### config.mk
export PLATFORM = ihp-sg13g2
export DESIGN_NAME = mul_div_sequencer_flat
export DESIGN_NICKNAME = d
export VERILOG_FILES = /design/src/rtl/mul_div_sequencer_if.sv /design/src/rtl/mul_div_sequencer.sv /design/src/flat_wrapper.sv
export SDC_FILE = /design/constraint.sdc
export NUM_CORES = 1
export LEC_CHECK = 0
export BUFFER_PORTS_ARGS = -buffer_cell sg13g2_buf_2
export CAP_MARGIN = 20
export CORE_MARGIN = 20
export CORE_UTILIZATION = 50
export DETAILED_ROUTE_END_ITERATION = 6
export PLACE_DENSITY = 0.79
export SLEW_MARGIN = 25
export SYNTH_ARGS = -nofsm -noshare
export SYNTH_HDL_FRONTEND = slang
export SYNTH_SLANG_ARGS = --single-unit
### constraint.sdc
create_clock -name clock -period 1.5 [get_ports clock]
set_input_delay 0.15 -clock clock [delete_from_list [all_inputs] [get_ports clock]]
set_output_delay 0.15 -clock clock [all_outputs]
set_load 0.005 [all_outputs]
### src/rtl/mul_div_sequencer_if.sv
// rtl/mul_div_sequencer_if.sv - divider request/response handshake between sequencer and divider
interface mul_div_sequencer_if;
    logic        div_request_valid;
    logic        div_request_ready;
    logic        div_result_valid;
    logic [31:0] div_quotient;
    logic [31:0] div_remainder;
    logic        div_abort;

    // sequencer side
    modport master (
        output div_request_valid,
        output div_abort,
        input  div_request_ready,
        input  div_result_valid,
        input  div_quotient,
        input  div_remainder
    );

    // divider side
    modport slave (
        input  div_request_valid,
        input  div_abort,
        output div_request_ready,
        output div_result_valid,
        output div_quotient,
        output div_remainder
    );
endinterface

### src/rtl/mul_div_sequencer.sv
// rtl/mul_div_sequencer.sv - EX-stage mul/div sequencer holding architectural HI/LO
module mul_div_sequencer #(
    parameter int MUL_LATENCY = 2
) (
    input  logic                       clock,
    input  logic                       reset_n,
    input  logic                       op_valid,
    input  logic                       op_is_divide,
    input  logic                       pipe_advance,
    input  logic                       flush,
    input  logic [63:0]                mul_result,
    mul_div_sequencer_if.master        div_bus,
    input  logic                       move_write_high,
    input  logic                       move_write_low,
    input  logic [31:0]                move_data,
    output logic                       op_ready_go,
    output logic                       busy,
    output logic [31:0]                high_value,
    output logic [31:0]                low_value
);

    typedef enum logic [2:0] {
        IDLE,
        MUL_WAIT,
        DIV_REQ,
        DIV_WAIT,
        DONE
    } state_t;

    // Counter starts at latency-1 so the capture lands exactly MUL_LATENCY cycles after acceptance
    localparam logic [2:0] COUNT_INIT = 3'(MUL_LATENCY - 1);

    state_t      state;
    state_t      state_next;
    logic [2:0]  count;
    logic [2:0]  count_next;
    logic [63:0] result_buf;
    logic [63:0] result_next;
    logic        commit;
    logic        abort_next;
    logic        div_abort_q;
    logic [31:0] high_q;
    logic [31:0] low_q;

    // Next-state, counter and result-buffer selection; flush overrides every other transition
    always_comb begin
        state_next  = state;
        count_next  = count;
        result_next = result_buf;
        commit      = 1'b0;
        abort_next  = 1'b0;
        case (state)
            IDLE: begin
                if (op_valid && !flush) begin
                    if (op_is_divide) begin
                        state_next = DIV_REQ;
                    end else begin
                        state_next = MUL_WAIT;
                        count_next = COUNT_INIT;
                    end
                end
            end
            MUL_WAIT: begin
                if (count == 3'd0) begin
                    result_next = mul_result;
                    state_next  = DONE;
                end else begin
                    count_next = count - 3'd1;
                end
            end
            DIV_REQ: begin
                if (div_bus.div_request_ready) begin
                    if (div_bus.div_result_valid) begin
                        result_next = {div_bus.div_remainder, div_bus.div_quotient};
                        state_next  = DONE;
                    end else begin
                        state_next = DIV_WAIT;
                    end
                end
            end
            DIV_WAIT: begin
                if (div_bus.div_result_valid) begin
                    result_next = {div_bus.div_remainder, div_bus.div_quotient};
                    state_next  = DONE;
                end
            end
            DONE: begin
                if (pipe_advance) begin
                    commit     = 1'b1;
                    state_next = IDLE;
                end
            end
            default: state_next = IDLE;
        endcase
        if (flush && state != IDLE) begin
            state_next  = IDLE;
            count_next  = count;
            result_next = result_buf;
            commit      = 1'b0;
            abort_next  = (state == DIV_REQ) || (state == DIV_WAIT);
        end
    end

    // Sequencer state, latency counter, result buffer and registered abort pulse
    always_ff @(posedge clock or negedge reset_n) begin
        if (!reset_n) begin
            state       <= IDLE;
            count       <= 3'd0;
            result_buf  <= 64'd0;
            div_abort_q <= 1'b0;
        end else begin
            state       <= state_next;
            count       <= count_next;
            result_buf  <= result_next;
            div_abort_q <= abort_next;
        end
    end

    // HI/LO update: a move is the younger instruction, so it beats a same-register commit
    always_ff @(posedge clock or negedge reset_n) begin
        if (!reset_n) begin
            high_q <= 32'd0;
            low_q  <= 32'd0;
        end else begin
            if (move_write_high) begin
                high_q <= move_data;
            end else if (commit) begin
                high_q <= result_buf[63:32];
            end
            if (move_write_low) begin
                low_q <= move_data;
            end else if (commit) begin
                low_q <= result_buf[31:0];
            end
        end
    end

    assign op_ready_go               = (state == DONE);
    assign busy                      = (state != IDLE);
    assign div_bus.div_request_valid = (state == DIV_REQ);
    assign div_bus.div_abort         = div_abort_q;
    assign high_value                = high_q;
    assign low_value                 = low_q;

endmodule

### src/flat_wrapper.sv
// flat-port wrapper written by rule: the top's interface ports become plain ports
module mul_div_sequencer_flat 
#(
    parameter int MUL_LATENCY = 2
)
  (clock, reset_n, op_valid, op_is_divide, pipe_advance, flush, mul_result, move_write_high, move_write_low, move_data, op_ready_go, busy, high_value, low_value, div_bus_div_request_valid, div_bus_div_abort, div_bus_div_request_ready, div_bus_div_result_valid, div_bus_div_quotient, div_bus_div_remainder);
  mul_div_sequencer_if div_bus_i ();
  input  logic clock;
  input  logic reset_n;
  input  logic op_valid;
  input  logic op_is_divide;
  input  logic pipe_advance;
  input  logic flush;
  input  logic [63:0] mul_result;
  input  logic move_write_high;
  input  logic move_write_low;
  input  logic [31:0] move_data;
  output logic op_ready_go;
  output logic busy;
  output logic [31:0] high_value;
  output logic [31:0] low_value;
  output wire logic [$bits(div_bus_i.div_request_valid)-1:0] div_bus_div_request_valid;
  output wire logic [$bits(div_bus_i.div_abort)-1:0] div_bus_div_abort;
  input wire logic [$bits(div_bus_i.div_request_ready)-1:0] div_bus_div_request_ready;
  input wire logic [$bits(div_bus_i.div_result_valid)-1:0] div_bus_div_result_valid;
  input wire logic [$bits(div_bus_i.div_quotient)-1:0] div_bus_div_quotient;
  input wire logic [$bits(div_bus_i.div_remainder)-1:0] div_bus_div_remainder;
  assign div_bus_div_request_valid = div_bus_i.div_request_valid;
  assign div_bus_div_abort = div_bus_i.div_abort;
  assign div_bus_i.div_request_ready = div_bus_div_request_ready;
  assign div_bus_i.div_result_valid = div_bus_div_result_valid;
  assign div_bus_i.div_quotient = div_bus_div_quotient;
  assign div_bus_i.div_remainder = div_bus_div_remainder;
  mul_div_sequencer #(.MUL_LATENCY(MUL_LATENCY)) u_core (.clock(clock), .reset_n(reset_n), .op_valid(op_valid), .op_is_divide(op_is_divide), .pipe_advance(pipe_advance), .flush(flush), .mul_result(mul_result), .div_bus(div_bus_i), .move_write_high(move_write_high), .move_write_low(move_write_low), .move_data(move_data), .op_ready_go(op_ready_go), .busy(busy), .high_value(high_value), .low_value(low_value));
endmodule
### ihp-sg13g2_excerpts/config.mk
# From ihp-sg13g2/config.mk (excerpt)
# The design's config.mk overrides what is set with ?=.
export DONT_USE_CELLS += \
sg13g2_lgcp_1 \
sg13g2_sighold \
sg13g2_slgcp_1 \
sg13g2_dfrbp_2
export IO_PLACER_V ?= Metal2
export IO_PLACER_H ?= Metal3
export CORE_MARGIN ?= 17.5
export PLACE_DENSITY ?= 0.65
export MIN_ROUTING_LAYER    ?= Metal2
export MAX_ROUTING_LAYER    ?= Metal5
### ihp-sg13g2_excerpts/tech.lef
# From ihp-sg13g2/lef/sg13g2_tech.lef (excerpt)
LAYER Metal1
  TYPE ROUTING ;
  DIRECTION HORIZONTAL ;
  PITCH 0.42 ;
  WIDTH 0.16 ;
END Metal1
LAYER Metal2
  TYPE ROUTING ;
  DIRECTION VERTICAL ;
  PITCH 0.48 ;
  WIDTH 0.20 ;
END Metal2
LAYER Metal3
  TYPE ROUTING ;
  DIRECTION HORIZONTAL ;
  PITCH 0.42 ;
  WIDTH 0.20 ;
END Metal3
LAYER Metal4
  TYPE ROUTING ;
  DIRECTION VERTICAL ;
  PITCH 0.48 ;
  WIDTH 0.20 ;
END Metal4
LAYER Metal5
  TYPE ROUTING ;
  DIRECTION HORIZONTAL ;
  PITCH 0.42 ;
  WIDTH 0.20 ;
END Metal5
# From ihp-sg13g2/lef/sg13g2_stdcell.lef (excerpt)
SITE CoreSite
  CLASS CORE ;
  SIZE 0.48 BY 3.78 ;
END CoreSite
### ihp-sg13g2_excerpts/setRC.tcl
# From ihp-sg13g2/setRC.tcl (excerpt)
# kohm/um and pF/um, for estimates until the routed wires are extracted.
set_layer_rc -layer Metal2 -resistance 2.53519E-03 -capacitance 1.69121E-04
set_layer_rc -layer Metal3 -resistance 1.54329E-03 -capacitance 1.82832E-04
set_layer_rc -layer Metal4 -resistance 6.31424E-04 -capacitance 1.66454E-04
set_layer_rc -layer Metal5 -resistance 6.84051E-04 -capacitance 8.57431E-05
set_wire_rc -signal -resistance 2.07259E-03 -capacitance 1.73072E-04
set_wire_rc -clock -resistance 2.48603E-03 -capacitance 1.44812E-04
### ihp-sg13g2_excerpts/cells.lib
/* Excerpt of the cell library that the flow read, with its values unchanged. Cells: for some kinds
   of gate, the type with the most total area after synthesis (run 1). It also covers part of the
   worst setup path after synthesis (run 1). Some of that path's arcs have their delay table, with
   only the index points near the path's slews and loads. Of an arc's conditions, only those that
   set its delay on the path are kept. Other cells, attributes and tables are omitted. */
/* ihp-sg13g2/lib/sg13g2_stdcell_typ_1p20V_25C.lib */
library (sg13g2_stdcell_typ_1p20V_25C) {
  delay_model : table_lookup;
  capacitive_load_unit (1,pf);
  leakage_power_unit : "1pW";
  time_unit : "1ns";
  voltage_unit : "1V";
  nom_temperature : 25;
  nom_voltage : 1.2;
  operating_conditions (sg13g2_stdcell_typ_1p20V_25C) {
    process : 1;
    temperature : 25;
    voltage : 1.2;
  }
  lu_table_template (TIMING_DELAY_7x7ds1) {
    variable_1 : input_net_transition;
    variable_2 : total_output_net_capacitance;
  }
  cell (sg13g2_buf_16) {
    area : 45.36;
    cell_leakage_power : 1385.39;
    pin (X) {
      direction : "output";
      function : "A";
      timing () {
        related_pin : "A";
        timing_sense : positive_unate;
        timing_type : combinational;
        cell_fall (TIMING_DELAY_7x7ds1) {
          index_1 ("0.0186, 0.0966");
          index_2 ("0.001, 0.3744");
          values ( \
            "0.0631229, 0.12956", \
            "0.100157, 0.167888" \
          );
        }
      }
    }
    pin (A) {
      direction : "input";
      capacitance : 0.0170499;
      rise_capacitance : 0.0173358;
      fall_capacitance : 0.016764;
    }
  }
  cell (sg13g2_dfrbpq_1) {
    area : 48.9888;
    cell_leakage_power : 510.516;
    pin (Q) {
      direction : "output";
      function : "IQ";
      timing () {
        related_pin : "CLK";
        timing_sense : non_unate;
        timing_type : rising_edge;
        cell_fall (TIMING_DELAY_7x7ds1) {
          index_1 ("0.0186, 0.0966");
          index_2 ("0.001, 0.0234");
          values ( \
            "0.154285, 0.209118", \
            "0.191894, 0.246853" \
          );
        }
      }
    }
    pin (CLK) {
      direction : "input";
      capacitance : 0.00276968;
      rise_capacitance : 0.00296935;
      fall_capacitance : 0.00253673;
    }
    pin (D) {
      direction : "input";
      capacitance : 0.00141962;
      rise_capacitance : 0.00140953;
      fall_capacitance : 0.00142972;
    }
    pin (RESET_B) {
      direction : "input";
      capacitance : 0.00508666;
      rise_capacitance : 0.00509659;
      fall_capacitance : 0.00507838;
    }
    ff (IQ,IQN) {
      clear : "RESET_B'";
      clocked_on : "CLK";
      next_state : "D";
    }
  }
  cell (sg13g2_mux2_1) {
    area : 18.144;
    cell_leakage_power : 246.339;
    pin (X) {
      direction : "output";
      function : "(!S*A0)+(S*A1)";
      timing () {
        related_pin : "S";
        timing_sense : negative_unate;
        timing_type : combinational;
        when : "(A0 * !A1)";
        cell_fall (TIMING_DELAY_7x7ds1) {
          index_1 ("0.0186, 0.0966, 0.174");
          index_2 ("0.001, 0.0234");
          values ( \
            "0.138607, 0.204684", \
            "0.171992, 0.237997", \
            "0.193266, 0.259153" \
          );
        }
      }
    }
    pin (A0) {
      direction : "input";
      capacitance : 0.00278055;
      rise_capacitance : 0.00282301;
      fall_capacitance : 0.00273808;
    }
    pin (A1) {
      direction : "input";
      capacitance : 0.00288461;
      rise_capacitance : 0.0029269;
      fall_capacitance : 0.00284232;
    }
    pin (S) {
      direction : "input";
      capacitance : 0.00505031;
      rise_capacitance : 0.00509659;
      fall_capacitance : 0.00500403;
    }
  }
  cell (sg13g2_nand2b_2) {
    area : 14.5152;
    pin (Y) {
      direction : "output";
      function : "!(!A_N*B)";
      timing () {
        related_pin : "A_N";
        timing_sense : positive_unate;
        timing_type : combinational;
        cell_fall (TIMING_DELAY_7x7ds1) {
          index_1 ("0.0186, 0.0966, 0.174");
          index_2 ("0.001, 0.0468");
          values ( \
            "0.0842136, 0.188233", \
            "0.122387, 0.226631", \
            "0.148539, 0.254066" \
          );
        }
      }
    }
    pin (A_N) {
      direction : "input";
      capacitance : 0.00219968;
      rise_capacitance : 0.00223209;
      fall_capacitance : 0.00216728;
    }
    pin (B) {
      direction : "input";
      capacitance : 0.00561566;
      rise_capacitance : 0.00570838;
      fall_capacitance : 0.00552294;
    }
  }
  cell (sg13g2_nand4_1) {
    area : 10.8864;
    pin (Y) {
      direction : "output";
      function : "!(A*B*C*D)";
      timing () {
        related_pin : "A";
        timing_sense : negative_unate;
        timing_type : combinational;
        cell_rise (TIMING_DELAY_7x7ds1) {
          index_1 ("0.0186, 0.0966, 0.174");
          index_2 ("0.001, 0.0234");
          values ( \
            "0.0272544, 0.0907524", \
            "0.0525253, 0.133998", \
            "0.0650716, 0.168484" \
          );
        }
      }
    }
    pin (A) {
      direction : "input";
      capacitance : 0.00287103;
      rise_capacitance : 0.00290247;
      fall_capacitance : 0.00283958;
    }
    pin (B) {
      direction : "input";
      capacitance : 0.00301034;
      rise_capacitance : 0.00310698;
      fall_capacitance : 0.00291369;
    }
    pin (C) {
      direction : "input";
      capacitance : 0.00302907;
      rise_capacitance : 0.00313842;
      fall_capacitance : 0.00291972;
    }
    pin (D) {
      direction : "input";
      capacitance : 0.00299934;
      rise_capacitance : 0.00312127;
      fall_capacitance : 0.00287742;
    }
  }
  cell (sg13g2_o21ai_1) {
    area : 9.072;
    cell_leakage_power : 126.64;
    pin (Y) {
      direction : "output";
      function : "!((A1+A2)*B1)";
    }
    pin (A1) {
      direction : "input";
      capacitance : 0.00337155;
      rise_capacitance : 0.00346418;
      fall_capacitance : 0.00327892;
    }
    pin (A2) {
      direction : "input";
      capacitance : 0.0033406;
      rise_capacitance : 0.00352754;
      fall_capacitance : 0.00315366;
    }
    pin (B1) {
      direction : "input";
      capacitance : 0.00320963;
      rise_capacitance : 0.00329962;
      fall_capacitance : 0.00311964;
    }
  }
  cell (sg13g2_or3_1) {
    area : 12.7008;
    pin (X) {
      direction : "output";
      function : "(A+B+C)";
      timing () {
        related_pin : "B";
        timing_sense : positive_unate;
        timing_type : combinational;
        cell_fall (TIMING_DELAY_7x7ds1) {
          index_1 ("0.0186, 0.0966");
          index_2 ("0.001, 0.0234, 0.039");
          values ( \
            "0.128107, 0.203094, 0.240933", \
            "0.156272, 0.231527, 0.269774" \
          );
        }
      }
    }
    pin (A) {
      direction : "input";
      capacitance : 0.00259423;
      rise_capacitance : 0.00260481;
      fall_capacitance : 0.00258366;
    }
    pin (B) {
      direction : "input";
      capacitance : 0.00252763;
      rise_capacitance : 0.00256438;
      fall_capacitance : 0.00249088;
    }
    pin (C) {
      direction : "input";
      capacitance : 0.00240308;
      rise_capacitance : 0.00249939;
      fall_capacitance : 0.00230678;
    }
  }
}
The excerpt's cells in the synthesized netlist (run 1)
Cells by type
  dfrbpq_1: number 135, total area 6613.5 sq um
  mux2_1: number 253, total area 4590.4 sq um
  buf_16: number 14, total area 635.0 sq um
  o21ai_1: number 8, total area 72.6 sq um
  or3_1: number 2, total area 25.4 sq um
  nand4_1: number 2, total area 21.8 sq um
  nand2b_2: number 1, total area 14.5 sq um
  other types (22): number 62, total area 665.9 sq um
  all cells: number 477, total area 12639.1 sq um

Worst setup path after synthesis (run 1), arc by arc
No wires, ideal clock.
Launch
  path type: register to register
  clock arrival at the launching flip-flop: 0.0000 ns
Arc by arc
  dfrbpq_1: pins CLK->Q, transitions rise->fall, slew at the input 0.0000 ns, fanout 1, load capacitance 0.0168 pF, arc delay 0.1839 ns
  buf_16: pins A->X, transitions fall->fall, slew at the input 0.0597 ns, fanout 10, load capacitance 0.0299 pF, arc delay 0.0878 ns
  nand2b_2: pins A_N->Y, transitions fall->fall, slew at the input 0.0230 ns, fanout 4, load capacitance 0.0112 pF, arc delay 0.1096 ns
  or3_1: pins B->X, transitions fall->fall, slew at the input 0.0488 ns, fanout 2, load capacitance 0.0059 pF, arc delay 0.1554 ns
  nand4_1: pins A->Y, transitions fall->rise, slew at the input 0.0430 ns, fanout 1, load capacitance 0.0039 pF, arc delay 0.0440 ns
  buf_4: pins A->X, transitions rise->rise, slew at the input 0.0418 ns, fanout 2, load capacitance 0.0260 pF, arc delay 0.1038 ns
  buf_16: pins A->X, transitions rise->rise, slew at the input 0.0437 ns, fanout 10, load capacitance 0.1121 pF, arc delay 0.0902 ns
  buf_16: pins A->X, transitions rise->rise, slew at the input 0.0424 ns, fanout 10, load capacitance 0.0510 pF, arc delay 0.0774 ns
  mux2_1: pins S->X, transitions rise->fall, slew at the input 0.0276 ns, fanout 1, load capacitance 0.0014 pF, arc delay 0.1437 ns
At the end point
  arrival time: 0.9958 ns
  data required time: 1.3783 ns
  setup slack: 0.3825 ns

==> impl_metrics.prom, run 1 <==
# TYPE chip_impl_metric gauge
chip_impl_info{name="status",value="finished with violations"} 1
chip_impl_info{name="violated_checks",value="fanout limit"} 1
chip_impl_metric{name="cp.required",unit="ns"} 1.75
chip_impl_metric{name="post-dp-hpwl",unit="um"} 22100
chip_impl_metric{name="clock_sink_count",unit=""} 135
chip_impl_info{name="timing.critical_path.to_type",value="flip-flop"} 1
chip_impl_metric{name="antenna_found_initial",unit=""} 0
chip_impl_metric{name="drt_pre_antenna_iters",unit=""} 4
chip_impl_metric{name="antennaDiodeCount",unit=""} 0
chip_impl_metric{name="syn_warnings",unit=""} 1
chip_impl_metric{name="path_clk_slew",unit="ns"} 0.02
chip_impl_metric{name="initial_core_util",unit="%"} 51.5
chip_impl_metric{name="worstPathMaxFanout",unit=""} 8
chip_impl_metric{name="design.final.nets",unit=""} 1015
chip_impl_metric{name="floorplan.die.height",unit="um"} 199
chip_impl_metric{name="grt_remaining_overflow",unit=""} 0
chip_impl_metric{name="io-pin-count",unit=""} 238
chip_impl_info{name="synthTopCellsByArea",value="sg13g2_dfrbpq_1 52%, sg13g2_mux2_1 36%, sg13g2_buf_16 5.0%"} 1
chip_impl_metric{name="design.die.area",unit="sq um"} 39600
chip_impl_metric{name="post_synth.cell_area_avg",unit="sq um"} 26.5
chip_impl_metric{name="grt_pass1_wl",unit="um"} 41700
chip_impl_info{name="clock_tree_from_tritoncts",value="built"} 1
chip_impl_metric{name="gr_metal4_demand_resource",unit="%"} 0
chip_impl_metric{name="global_route.usage.metal3",unit="%"} 15.2
chip_impl_metric{name="cts-hold-fix-buffers",unit=""} 34
chip_impl_info{name="synth_largest_area_cell",value="sg13g2_dfrbpq_1"} 1
chip_impl_info{name="worstReg2RegStart",value="u_core.state[1]$_DFFE_PN0P_"} 1
chip_impl_metric{name="yosysUniqueCellTypes",unit=""} 29
chip_impl_info{name="type_of_origin_of_the_critical_path",value="flip-flop"} 1
chip_impl_metric{name="global_route.usage.total",unit="%"} 9.45
chip_impl_metric{name="die_width",unit="um"} 199
chip_impl_metric{name="drv_fanout",unit=""} 1
chip_impl_metric{name="slew_headroom",unit="%"} 88.1
chip_impl_metric{name="setup_repair_bufs_after_cts",unit=""} 0
chip_impl_metric{name="setup_violations",unit=""} 0
chip_impl_metric{name="area_growth_syn_to_layout",unit="%"} 31.9
chip_impl_metric{name="cts_resized",unit=""} 0
chip_impl_metric{name="tapcell.inserted",unit=""} 0
chip_impl_metric{name="drt_drc_violations_left",unit=""} 0
chip_impl_metric{name="maximum_buffer_depth_of_the_clock_tree",unit=""} 3
chip_impl_metric{name="fin_crit_sh",unit="%"} 92.5
chip_impl_metric{name="grt_pass1_vias",unit=""} 5539
chip_impl_metric{name="syn_nets",unit=""} 647
chip_impl_metric{name="placement.io_buffers",unit=""} 237
chip_impl_metric{name="ant_nets",unit=""} 0
chip_impl_metric{name="leakage",unit="nW"} 664
chip_impl_metric{name="syn-instance-count",unit=""} 477
chip_impl_info{name="worst_setup_path_startpoint",value="u_core.state[1]$_DFFE_PN0P_"} 1
chip_impl_metric{name="power.ir.vdd_worst",unit="uV"} 12200
chip_impl_metric{name="core_area",unit="sq um"} 24500
chip_impl_metric{name="yosysTopAreaCellShare",unit="%"} 52.3
chip_impl_metric{name="final_layout_size_suffix_gt1_share",unit="%"} 37.2
chip_impl_metric{name="finClkSkew",unit="ns"} 0.00407
chip_impl_info{name="hold_class",value="primary input to asynchronous set/reset pin"} 1
chip_impl_metric{name="detail_route.iter0.violations",unit=""} 181
chip_impl_metric{name="r2r_setup_slack",unit="ns"} 0.11
chip_impl_metric{name="clock.fmax",unit="MHz"} 720
chip_impl_metric{name="detailed_route_wire_length",unit="um"} 28200
chip_impl_info{name="grt-busiest-layer",value="Metal2"} 1
chip_impl_metric{name="post_dp_cell_area",unit="sq um"} 14600
chip_impl_metric{name="vias",unit=""} 4926
chip_impl_metric{name="rows",unit=""} 41
chip_impl_metric{name="hold_ws",unit="ns"} 0.0407
chip_impl_metric{name="clock_tree.htree_level_count",unit=""} 5
chip_impl_metric{name="cap_violations",unit=""} 0
chip_impl_metric{name="max_slew.worst_pin.slew",unit="ns"} 0.299
chip_impl_metric{name="mapped_cell_area",unit="sq um"} 12600
chip_impl_info{name="cp-endpoint",value="u_core.high_value[11]$_DFFE_PN0P_"} 1
chip_impl_metric{name="number_of_buffers_added_by_the_clock_tree_synthesis_step",unit=""} 49
chip_impl_metric{name="clkLatencyLatePin",unit="ns"} 0.37
chip_impl_metric{name="place_congestion",unit=""} 0.577
chip_impl_metric{name="wire_per_inst",unit="um"} 33.2
chip_impl_metric{name="synth.ff_latch_count",unit=""} 135
chip_impl_metric{name="power-per-cell-area",unit="nW/um^2"} 839
chip_impl_metric{name="maximum_number_of_pins_on_one_net_before_global_route_repair",unit=""} 17
chip_impl_metric{name="r2r_cells",unit=""} 7
chip_impl_metric{name="avgViaCountPerCell",unit=""} 5.80
chip_impl_metric{name="synth-seq-area-share",unit="%"} 52.3
chip_impl_metric{name="data_arrival_time_at_the_worst_slack_endpoint",unit="ns"} 1.64
chip_impl_metric{name="slew_viol_final",unit=""} 0
chip_impl_info{name="crit_type",value="flip-flop to flip-flop"} 1
chip_impl_metric{name="min_period",unit="ns"} 1.39
chip_impl_metric{name="tns",unit="ns"} 0
chip_impl_info{name="root_buffer",value="sg13g2_buf_8"} 1
chip_impl_metric{name="final_number_of_hold_violating_endpoints",unit=""} 0
chip_impl_info{name="critical_path.reg2reg.endpoint",value="u_core.high_value[11]$_DFFE_PN0P_"} 1
chip_impl_metric{name="final_cell_area",unit="sq um"} 16700
chip_impl_metric{name="metal2_usage",unit="%"} 23.5
chip_impl_info{name="grt_setup_unrepaired",value="false"} 1
-- layout by cell type (no fill, tap or decap) --
| cell type | n |
|---|---|
| sg13g2_mux2_1 | 253 |
| sg13g2_buf_2 | 252 |
| sg13g2_dfrbpq_1 | 135 |
| sg13g2_buf_1 | 61 |
| sg13g2_buf_8 | 34 |
| sg13g2_dlygate4sd3_1 | 34 |
| sg13g2_buf_16 | 16 |
| sg13g2_inv_1 | 11 |
| sg13g2_o21ai_1 | 8 |
| sg13g2_nor2b_1 | 5 |
| sg13g2_nor2_1 | 5 |
| sg13g2_mux2_2 | 5 |
| sg13g2_buf_4 | 4 |
| sg13g2_and2_1 | 3 |
| sg13g2_a21oi_1 | 3 |
| sg13g2_nand2_1 | 3 |
| sg13g2_nand4_1 | 2 |
| sg13g2_or3_1 | 2 |
| sg13g2_nand2b_1 | 2 |
| sg13g2_nor3_1 | 2 |
| sg13g2_or3_2 | 1 |
| sg13g2_nor2_2 | 1 |
| sg13g2_nand2b_2 | 1 |
| sg13g2_nor3_2 | 1 |
| sg13g2_a21o_1 | 1 |
| sg13g2_nor4_1 | 1 |
| sg13g2_or2_1 | 1 |
| sg13g2_or2_2 | 1 |
| sg13g2_a221oi_1 | 1 |
| sg13g2_or4_1 | 1 |
-- cell type report --
cell class / instances / area (sq um)
Fill cell: 1024 / 7870
Clock buffer: 49 / 1500
Clock inverter: 7 / 38.1
Sequential cell: 135 / 6610
Timing Repair Buffer: 352 / 3370
Inverter: 4 / 21.8
Multi-Input combinational cell: 303 / 5130
-- how the worst min path moves through the flow --
stage | to | startpoint | cells after the start | slack, ns
floorplan | u_core.state[2]$_DFFE_PN0P_ | pipe_advance | 1 | 0.23
global placement | u_core.count[2]$_DFFE_PN0P_ | u_core.count[2]$_DFFE_PN0P_ | 2 | 0.28
detailed placement | u_core.count[2]$_DFFE_PN0P_ | u_core.count[2]$_DFFE_PN0P_ | 2 | 0.30
CTS | u_core.result_buf[59]$_DFFE_PN0P_ | reset_n | 1 | 0.04
global route | u_core.result_buf[59]$_DFFE_PN0P_ | reset_n | 1 | 0.04
finish | u_core.result_buf[59]$_DFFE_PN0P_ | reset_n | 1 | 0.04
-- cells by family (layout without fill, tap and decap cells) --
family / after synthesis / after routing / synth area share, %
AND/OR/NAND/NOR: 32 / 32 / 2.50
flip-flops: 135 / 135 / 52.3
buffers and inverters: 39 / 412 / 7.06
multiplexers: 258 / 258 / 37.1
AO/OA/AOI/OAI: 13 / 13 / 1.00
-- power by group --
| part | total [mW] | internal, mW | switching, mW |
|---|---|---|---|
| logic | 2.71 | 1.75 | 0.961 |
| registers | 6.81 | 6.38 | 0.421 |
| clock network | 4.47 | 3.17 | 1.30 |
| total | 14.0 | 11.3 | 2.68 |
-- sequential cells by signal (all words and copies together), names as in the netlist --
signal / cells
u_core.low_value: 32
u_core.result_buf: 64
u_core.state: 3
u_core.count: 3
u_core.high_value: 32
u_core.div_bus.div_abort: 1
-- Yosys cell counts, drive strengths merged --
cell / instances
nand4: 2
a21o: 1
nor2: 6
a21oi: 3
nor3: 3
mux2: 258
or3: 3
nand2b: 3
nor4: 1
nor2b: 5
o21ai: 8
or4: 1
or2: 2
a221oi: 1
and2: 3
dfrbpq: 135
nand2: 3
buf: 35
inv: 4
-- critical path, cell delays in order, from the launching register on --
cell             delay [ns]
sg13g2_dfrbpq_1        0.18
sg13g2_buf_1           0.15
sg13g2_nor2_2          0.09
sg13g2_nand4_1         0.17
sg13g2_buf_2           0.17
sg13g2_buf_1           0.21
sg13g2_mux2_1          0.18
sg13g2_mux2_1          0.12
-- routing by layer --
| metal | up-vias | wire length [um] |
|---|---|---|
| Metal5 | - | 0 |
| Metal3 | 51 | 12800 |
| Metal4 | 0 | 288 |
| Metal1 | 2581 | - |
| Metal2 | 2294 | 15100 |
-- stage by stage --
step	power, mW	instances	worst slack, ns	utilization [%]
6_report	14.0	850	0.112	67.9
2_1_floorplan	8.84	477	0.383	-
3_5_place_dp	9.49	760	0.149	59.4
5_1_grt	14.5	850	0.0541	67.9
4_1_cts	14.0	850	0.124	67.9
3_3_place_gp	9.39	760	0.202	59.4
Power figures use the tool's default switching activity.
==> run 2, diff against run 1 <==
--- a/config.mk
+++ b/config.mk
@@ -8,9 +8,9 @@
 export BUFFER_PORTS_ARGS = -buffer_cell sg13g2_buf_2
 export CAP_MARGIN = 20
 export CORE_MARGIN = 20
-export CORE_UTILIZATION = 50
+export CORE_UTILIZATION = 53
 export DETAILED_ROUTE_END_ITERATION = 6
-export PLACE_DENSITY = 0.79
+export PLACE_DENSITY = 0.83
 export SLEW_MARGIN = 25
 export SYNTH_ARGS = -nofsm -noshare
 export SYNTH_HDL_FRONTEND = slang
==> run 2 against run 1 <==
  * The flow still finishes with violations (fanout limit)
  * Clock power is essentially flat
  * Largest power group unchanged
  * Via count increased by 0.32%
  * Critical endpoint is now u_core.low_value[7]$_DFFE_PN0P_
  * Highest routed layer unchanged
  * Die area down 4.5%
  * Critical path depth rose by 1
  * Worst setup slack worse by 0.0089 ns
  * Final cell count decreased by 0.82%
  * Flip-flop and latch count is the same
==> impl_metrics.prom, run 2 (synthesis gave the netlist of run 1 again) <==
# TYPE chip_impl_metric gauge
chip_impl_info{name="regMostFlops",value="u_core.result_buf"} 1
chip_impl_metric{name="worstPathMaxFanout",unit=""} 8
chip_impl_info{name="hold_class",value="primary input to asynchronous set/reset pin"} 1
chip_impl_metric{name="cp.required",unit="ns"} 1.74
chip_impl_metric{name="clkLatencyLatePin",unit="ns"} 0.37
chip_impl_metric{name="placement.io_buffers",unit=""} 237
chip_impl_metric{name="cts_resized",unit=""} 0
chip_impl_metric{name="maximum_number_of_pins_on_one_net_before_global_route_repair",unit=""} 17
chip_impl_metric{name="cap_violations",unit=""} 0
chip_impl_metric{name="drt-metal2-wl",unit="um"} 15200
chip_impl_metric{name="critical_path_buf_inv_count",unit=""} 5
chip_impl_metric{name="detail_route.iter0.violations",unit=""} 176
chip_impl_metric{name="critPathMaxStageDelay",unit="ns"} 0.36
chip_impl_metric{name="ant_nets",unit=""} 0
chip_impl_info{name="grt-busiest-layer",value="Metal2"} 1
chip_impl_info{name="most-common-layout-cells",value="253 x sg13g2_mux2_1, 243 x sg13g2_buf_2, 135 x sg13g2_dfrbpq_1"} 1
chip_impl_info{name="crit_type",value="primary input to flip-flop"} 1
chip_impl_info{name="root_buffer",value="sg13g2_buf_8"} 1
chip_impl_info{name="status",value="finished with violations"} 1
chip_impl_metric{name="slew_viol_final",unit=""} 0
chip_impl_metric{name="layoutNonFillerInstCount",unit=""} 843
chip_impl_metric{name="grt_pass1_wl",unit="um"} 42800
chip_impl_metric{name="total_power_of_the_final_layout",unit="mW"} 14.1
chip_impl_metric{name="tns",unit="ns"} 0
chip_impl_metric{name="design.die.area",unit="sq um"} 37800
chip_impl_info{name="critical_path.cell_chain",value="dlygate4sd3_1 -> buf_2 -> inv_1 -> nand4_1 -> buf_2 -> buf_1 -> mux2_1 -> mux2_1"} 1
chip_impl_metric{name="fin_util",unit="%"} 71.4
chip_impl_info{name="layout.cells.most_common",value="sg13g2_mux2_1"} 1
chip_impl_metric{name="antennaDiodeCount",unit=""} 0
chip_impl_metric{name="global_route.usage.metal3",unit="%"} 16.4
chip_impl_metric{name="post-dp-hpwl",unit="um"} 22200
chip_impl_metric{name="max_slew.worst_pin.slew",unit="ns"} 0.306
chip_impl_metric{name="design.final.nets",unit=""} 1008
chip_impl_info{name="clock_tree_from_tritoncts",value="built"} 1
chip_impl_metric{name="drt_drc_violations_left",unit=""} 0
chip_impl_metric{name="die_width",unit="um"} 194
chip_impl_metric{name="area_growth_syn_to_layout",unit="%"} 31.7
chip_impl_metric{name="maximum_buffer_depth_of_the_clock_tree",unit=""} 3
chip_impl_metric{name="initial_core_util",unit="%"} 54.3
chip_impl_metric{name="final_layout_size_suffix_gt1_share",unit="%"} 36.7
chip_impl_metric{name="fin_crit_sh",unit="%"} 93.1
chip_impl_metric{name="avgViaCountPerCell",unit=""} 5.86
chip_impl_info{name="timing.critical_path.to_type",value="flip-flop"} 1
chip_impl_metric{name="detailroute.wirelength.metal3",unit="um"} 13000
chip_impl_metric{name="finClkSkew",unit="ns"} 0.00804
chip_impl_info{name="violated_checks",value="fanout limit"} 1
chip_impl_info{name="worst_path_max_delay_cell",value="sg13g2_dlygate4sd3_1"} 1
chip_impl_metric{name="drv_fanout",unit=""} 1
chip_impl_metric{name="detailed_route_wire_length",unit="um"} 28500
chip_impl_metric{name="power.ir.vdd_worst",unit="uV"} 7520
chip_impl_metric{name="route.metal4.wl",unit="um"} 345
chip_impl_metric{name="clock_tree.htree_level_count",unit=""} 5
chip_impl_metric{name="power-per-cell-area",unit="nW/um^2"} 844
chip_impl_metric{name="antenna_found_initial",unit=""} 0
chip_impl_metric{name="place.detailed.instances",unit=""} 753
chip_impl_metric{name="grt_remaining_overflow",unit=""} 0
chip_impl_metric{name="global_route.usage.total",unit="%"} 10.0
chip_impl_metric{name="setup_repair_bufs_after_cts",unit=""} 0
chip_impl_metric{name="wire_per_inst",unit="um"} 33.8
chip_impl_metric{name="min_period",unit="ns"} 1.40
chip_impl_metric{name="floorplan.die.height",unit="um"} 194
chip_impl_metric{name="grt_pass1_vias",unit=""} 5570
chip_impl_metric{name="slew_headroom",unit="%"} 87.8
chip_impl_info{name="timing.critical_path.max_delay_family",value="buffers and inverters"} 1
chip_impl_metric{name="number_of_buffers_added_by_the_clock_tree_synthesis_step",unit=""} 49
chip_impl_metric{name="place_congestion",unit=""} 0.623
chip_impl_metric{name="clock_sink_count",unit=""} 135
chip_impl_metric{name="tapcell.inserted",unit=""} 0
chip_impl_metric{name="leakage",unit="nW"} 586
chip_impl_metric{name="metal2_usage",unit="%"} 24.6
chip_impl_metric{name="largest_register_ffs",unit=""} 64
chip_impl_info{name="type_of_origin_of_the_critical_path",value="primary input"} 1
chip_impl_metric{name="io-pin-count",unit=""} 238
chip_impl_metric{name="path_clk_slew",unit="ns"} 0.03
chip_impl_metric{name="setup_violations",unit=""} 0
chip_impl_metric{name="gr_metal4_demand_resource",unit="%"} 0.0350
chip_impl_metric{name="final_number_of_hold_violating_endpoints",unit=""} 0
chip_impl_metric{name="drt_pre_antenna_iters",unit=""} 4
chip_impl_metric{name="clock.fmax",unit="MHz"} 716
chip_impl_metric{name="data_arrival_time_at_the_worst_slack_endpoint",unit="ns"} 1.64
chip_impl_metric{name="rows",unit=""} 40
chip_impl_metric{name="core_area",unit="sq um"} 23300
chip_impl_metric{name="vias",unit=""} 4942
chip_impl_info{name="grt_setup_unrepaired",value="false"} 1
[run 2: worst paths after layout]
check,start,endpoint,slack (ns),cells past startpoint
max in group asynchronous,reset_n,u_core.low_value[9]$_DFFE_PN0P_,0.90,3
min in group clock,div_bus_div_quotient[30],u_core.result_buf[30]$_DFFE_PN0P_,0.06,3
max,flush,u_core.low_value[7]$_DFFE_PN0P_,0.10,8
min reg2reg,u_core.count[2]$_DFFE_PN0P_,u_core.count[2]$_DFFE_PN0P_,0.31,2
max reg2reg,u_core.state[1]$_DFFE_PN0P_,u_core.result_buf[10]$_DFFE_PN0P_,0.13,6
min,reset_n,u_core.high_value[19]$_DFFE_PN0P_,0.05,1
[run 2: repair_timing]
item	CTS	global route
endpoints found under the hold margin	63	0
hold buffers	34	0
setup endpoints to repair	0	0
[run 2: worst register-to-register path: cells and delay by family, from the launching register on]
| family | cells | stage delay (ns) |
|---|---|---|
| flops | 1 | 0.21 |
| buf+inv | 3 | 0.56 |
| mux | 1 | 0.18 |
| compound gates | 1 | 0.14 |
| simple gates | 1 | 0.14 |
[run 2: per-stage QoR]
| step | hold slack (ns) | setup WS, ns | instance area (sq um) |
|---|---|---|---|
| floorplan | 0.231 | 0.383 | 12600 |
| global placement | 0.282 | 0.161 | 14500 |
| detailed placement | 0.304 | 0.0942 | 14500 |
| CTS | 0.0290 | 0.112 | 16600 |
| global route | 0.0358 | 0.0270 | 16600 |
| finish | 0.0497 | 0.103 | 16600 |
[run 2: area by class of cell]
class | instances | area, sq um
clock buffers | 49 | 1500
multi-input cells | 303 | 5130
flip-flops and latches | 135 | 6610
fillers | 916 | 6660
inverters | 4 | 21.8
clock inverters | 7 | 38.1
repair buffers | 345 | 3330
[run 2: where the power goes]
part / switching, mW / internal (mW)
Combinational: 0.990 / 1.77
Sequential: 0.439 / 6.39
Clock: 1.30 / 3.17
Total: 2.73 / 11.3
[run 2: metal layers]
metal	vias up	share of wire, %
Metal5	-	0
Metal4	0	1.2
Metal3	60	46
Metal2	2314	53
Metal1	2568	-
==> run 3, diff against run 2 <==
--- a/config.mk
+++ b/config.mk
@@ -11,6 +11,7 @@
 export CORE_UTILIZATION = 53
 export DETAILED_ROUTE_END_ITERATION = 6
 export PLACE_DENSITY = 0.83
+export SETUP_SLACK_MARGIN = 0.15
 export SLEW_MARGIN = 25
 export SYNTH_ARGS = -nofsm -noshare
 export SYNTH_HDL_FRONTEND = slang
==> run 3 against run 2 <==
  * Largest power group unchanged
  * Register-to-register slack better by 0.10 ns
  * The flow still finishes with violations (fanout limit)
  * Worst setup slack better by 0.13 ns
  * Combinational power hardly changed
  * Clock-buffer cell count stayed put
  * Clock skew hardly changed
  * Largest cell class unchanged
  * Critical path type is now flip-flop to flip-flop
==> impl_metrics.prom, run 3 (synthesis gave the netlist of run 1 again) <==
# TYPE chip_impl_metric gauge
chip_impl_metric{name="r2r_cells",unit=""} 7
chip_impl_metric{name="antenna_found_initial",unit=""} 0
chip_impl_info{name="hold_class",value="primary input to asynchronous set/reset pin"} 1
chip_impl_metric{name="power.ir.vdd_worst",unit="uV"} 7490
chip_impl_metric{name="slew_headroom",unit="%"} 87.8
chip_impl_metric{name="final_layout_size_suffix_gt1_share",unit="%"} 37.6
chip_impl_metric{name="final_number_of_hold_violating_endpoints",unit=""} 0
chip_impl_metric{name="wire_per_inst",unit="um"} 33.8
chip_impl_info{name="clock_tree_from_tritoncts",value="built"} 1
chip_impl_metric{name="antennaDiodeCount",unit=""} 0
chip_impl_metric{name="r2r_setup_slack",unit="ns"} 0.23
chip_impl_metric{name="rows",unit=""} 40
chip_impl_metric{name="nFillCells",unit=""} 914
chip_impl_metric{name="max_slew.worst_pin.slew",unit="ns"} 0.305
chip_impl_metric{name="slew_viol_final",unit=""} 0
chip_impl_metric{name="clkLatencyLatePin",unit="ns"} 0.37
chip_impl_metric{name="cap_violations",unit=""} 0
chip_impl_metric{name="leakage",unit="nW"} 586
chip_impl_metric{name="clock_tree.htree_level_count",unit=""} 5
chip_impl_metric{name="min_period",unit="ns"} 1.27
chip_impl_metric{name="io-pin-count",unit=""} 238
chip_impl_metric{name="area_growth_syn_to_layout",unit="%"} 31.9
chip_impl_metric{name="grt_pass1_vias",unit=""} 5574
chip_impl_metric{name="tapcell.inserted",unit=""} 0
chip_impl_metric{name="post-dp-hpwl",unit="um"} 22200
chip_impl_metric{name="drv_fanout",unit=""} 1
chip_impl_metric{name="maximum_buffer_depth_of_the_clock_tree",unit=""} 3
chip_impl_metric{name="cp.required",unit="ns"} 1.75
chip_impl_info{name="timing.critical_path.max_delay_family",value="buffers and inverters"} 1
chip_impl_info{name="worstReg2RegStart",value="u_core.state[0]$_DFFE_PN0P_"} 1
chip_impl_info{name="worst_path_max_delay_cell",value="sg13g2_buf_1"} 1
chip_impl_metric{name="place.detailed.instances",unit=""} 753
chip_impl_info{name="grt_setup_unrepaired",value="false"} 1
chip_impl_metric{name="finClkSkew",unit="ns"} 0.00804
chip_impl_metric{name="layoutNonFillerInstCount",unit=""} 844
chip_impl_info{name="most-common-layout-cells",value="253 x sg13g2_mux2_1, 249 x sg13g2_buf_2, 135 x sg13g2_dfrbpq_1"} 1
chip_impl_metric{name="fin_crit_sh",unit="%"} 84.6
chip_impl_metric{name="place_congestion",unit=""} 0.623
chip_impl_metric{name="design.die.area",unit="sq um"} 37800
chip_impl_metric{name="worstPathMaxFanout",unit=""} 8
chip_impl_metric{name="critical_path_buf_inv_count",unit=""} 3
chip_impl_metric{name="avgViaCountPerCell",unit=""} 5.85
chip_impl_metric{name="drt_pre_antenna_iters",unit=""} 4
chip_impl_metric{name="detailed_route_wire_length",unit="um"} 28500
chip_impl_metric{name="total_power_of_the_final_layout",unit="mW"} 14.1
chip_impl_metric{name="vias",unit=""} 4934
chip_impl_metric{name="number_of_buffers_added_by_the_clock_tree_synthesis_step",unit=""} 49
chip_impl_info{name="type_of_origin_of_the_critical_path",value="flip-flop"} 1
chip_impl_metric{name="global_route.usage.total",unit="%"} 10.0
chip_impl_metric{name="maximum_number_of_pins_on_one_net_before_global_route_repair",unit=""} 17
chip_impl_metric{name="grt_remaining_overflow",unit=""} 0
chip_impl_info{name="critical_path.reg2reg.endpoint",value="u_core.low_value[9]$_DFFE_PN0P_"} 1
chip_impl_metric{name="detail_route.iter0.violations",unit=""} 178
chip_impl_metric{name="grt_pass1_wl",unit="um"} 42800
chip_impl_info{name="violated_checks",value="fanout limit"} 1
chip_impl_metric{name="hold_ws",unit="ns"} 0.0472
chip_impl_metric{name="placement.io_buffers",unit=""} 237
chip_impl_metric{name="data_arrival_time_at_the_worst_slack_endpoint",unit="ns"} 1.51
chip_impl_metric{name="tns",unit="ns"} 0
chip_impl_metric{name="setup_violations",unit=""} 0
chip_impl_info{name="timing.critical_path.to_type",value="flip-flop"} 1
chip_impl_metric{name="largest_register_ffs",unit=""} 64
chip_impl_metric{name="drt_drc_violations_left",unit=""} 0
chip_impl_info{name="status",value="finished with violations"} 1
chip_impl_metric{name="die_width",unit="um"} 194
chip_impl_metric{name="design.final.nets",unit=""} 1009
chip_impl_metric{name="power-per-cell-area",unit="nW/um^2"} 844
chip_impl_metric{name="ant_nets",unit=""} 0
chip_impl_info{name="crit_type",value="flip-flop to flip-flop"} 1
chip_impl_info{name="regMostFlops",value="u_core.result_buf"} 1
chip_impl_info{name="layout.cells.most_common",value="sg13g2_mux2_1"} 1
chip_impl_metric{name="clock.fmax",unit="MHz"} 788
chip_impl_info{name="critical_path.cell_chain",value="nor2_2 -> nand4_1 -> buf_4 -> buf_4 -> buf_1 -> mux2_1 -> mux2_1"} 1
chip_impl_metric{name="floorplan.die.height",unit="um"} 194
chip_impl_metric{name="post_dp_cell_area",unit="sq um"} 14500
chip_impl_metric{name="clock_sink_count",unit=""} 135
chip_impl_metric{name="path_clk_slew",unit="ns"} 0.03
chip_impl_metric{name="final_cell_area",unit="sq um"} 16700
chip_impl_metric{name="initial_core_util",unit="%"} 54.3
chip_impl_metric{name="core_area",unit="sq um"} 23300
chip_impl_info{name="root_buffer",value="sg13g2_buf_8"} 1
chip_impl_metric{name="critPathMaxStageDelay",unit="ns"} 0.25
## run 3: worst max path at each step
stage	start	endpoint	slack, ns	cells after the start
floorplan	u_core.state[1]$_DFFE_PN0P_	u_core.result_buf[14]$_DFFE_PN0P_	0.38	8
global placement	flush	u_core.high_value[11]$_DFFE_PN0P_	0.16	7
detailed placement	flush	u_core.low_value[7]$_DFFE_PN0P_	0.09	7
CTS	u_core.state[1]$_DFFE_PN0P_	u_core.low_value[7]$_DFFE_PN0P_	0.15	6
global route	u_core.state[0]$_DFFE_PN0P_	u_core.low_value[10]$_DFFE_PN0P_	0.16	7
finish	u_core.state[0]$_DFFE_PN0P_	u_core.low_value[9]$_DFFE_PN0P_	0.23	7
## run 3: per-layer routing
| layer | up-vias | wire length [um] | GRT usage (%) |
|---|---|---|---|
| Metal1 | 2570 | - | - |
| Metal2 | 2296 | 15200 | 24.6 |
| Metal3 | 68 | 12900 | 16.4 |
| Metal4 | 0 | 372 | 0.0350 |
| Metal5 | - | 0 | 0 |
## run 3: layout make-up
class | instances | area (sq um) | area share [%]
Clock inverter | 7 | 38.1 | 0.229
Clock buffer | 49 | 1500 | 9.02
Timing Repair Buffer | 346 | 3360 | 20.1
Multi-Input combinational cell | 303 | 5140 | 30.8
Sequential cell | 135 | 6610 | 39.7
Inverter | 4 | 21.8 | 0.131
## run 3: worst register-to-register path, stage delays in order (launching register included)
cell             delay (ns)
sg13g2_dfrbpq_1        0.22
sg13g2_nor2_2          0.06
sg13g2_nand4_1         0.05
sg13g2_buf_4           0.10
sg13g2_buf_4           0.13
sg13g2_buf_1           0.25
sg13g2_mux2_1          0.23
sg13g2_mux2_1          0.11
## run 3: power breakdown
part,internal (mW),switching [mW]
sequential,6.39,0.442
combinational,1.78,0.992
clock,3.17,1.29
## run 3: timing repair
| action | in CTS | in global routing |
|---|---|---|
| endpoints found under the setup margin | 0 | 95 |
| setup buffers | 0 | 1 |
| endpoints found under the hold margin | 63 | 0 |
| hold buffers | 34 | 0 |
| resized for setup | 0 | 7 |
## run 3: stage by stage
| stage | setup WS [ns] | util (%) |
|---|---|---|
| 2_1_floorplan | 0.383 | - |
| 3_3_place_gp | 0.161 | 62.4 |
| 3_5_place_dp | 0.0942 | 62.4 |
| 4_1_cts | 0.151 | 71.4 |
| 5_1_grt | 0.157 | 71.6 |
| 6_report | 0.231 | 71.6 |
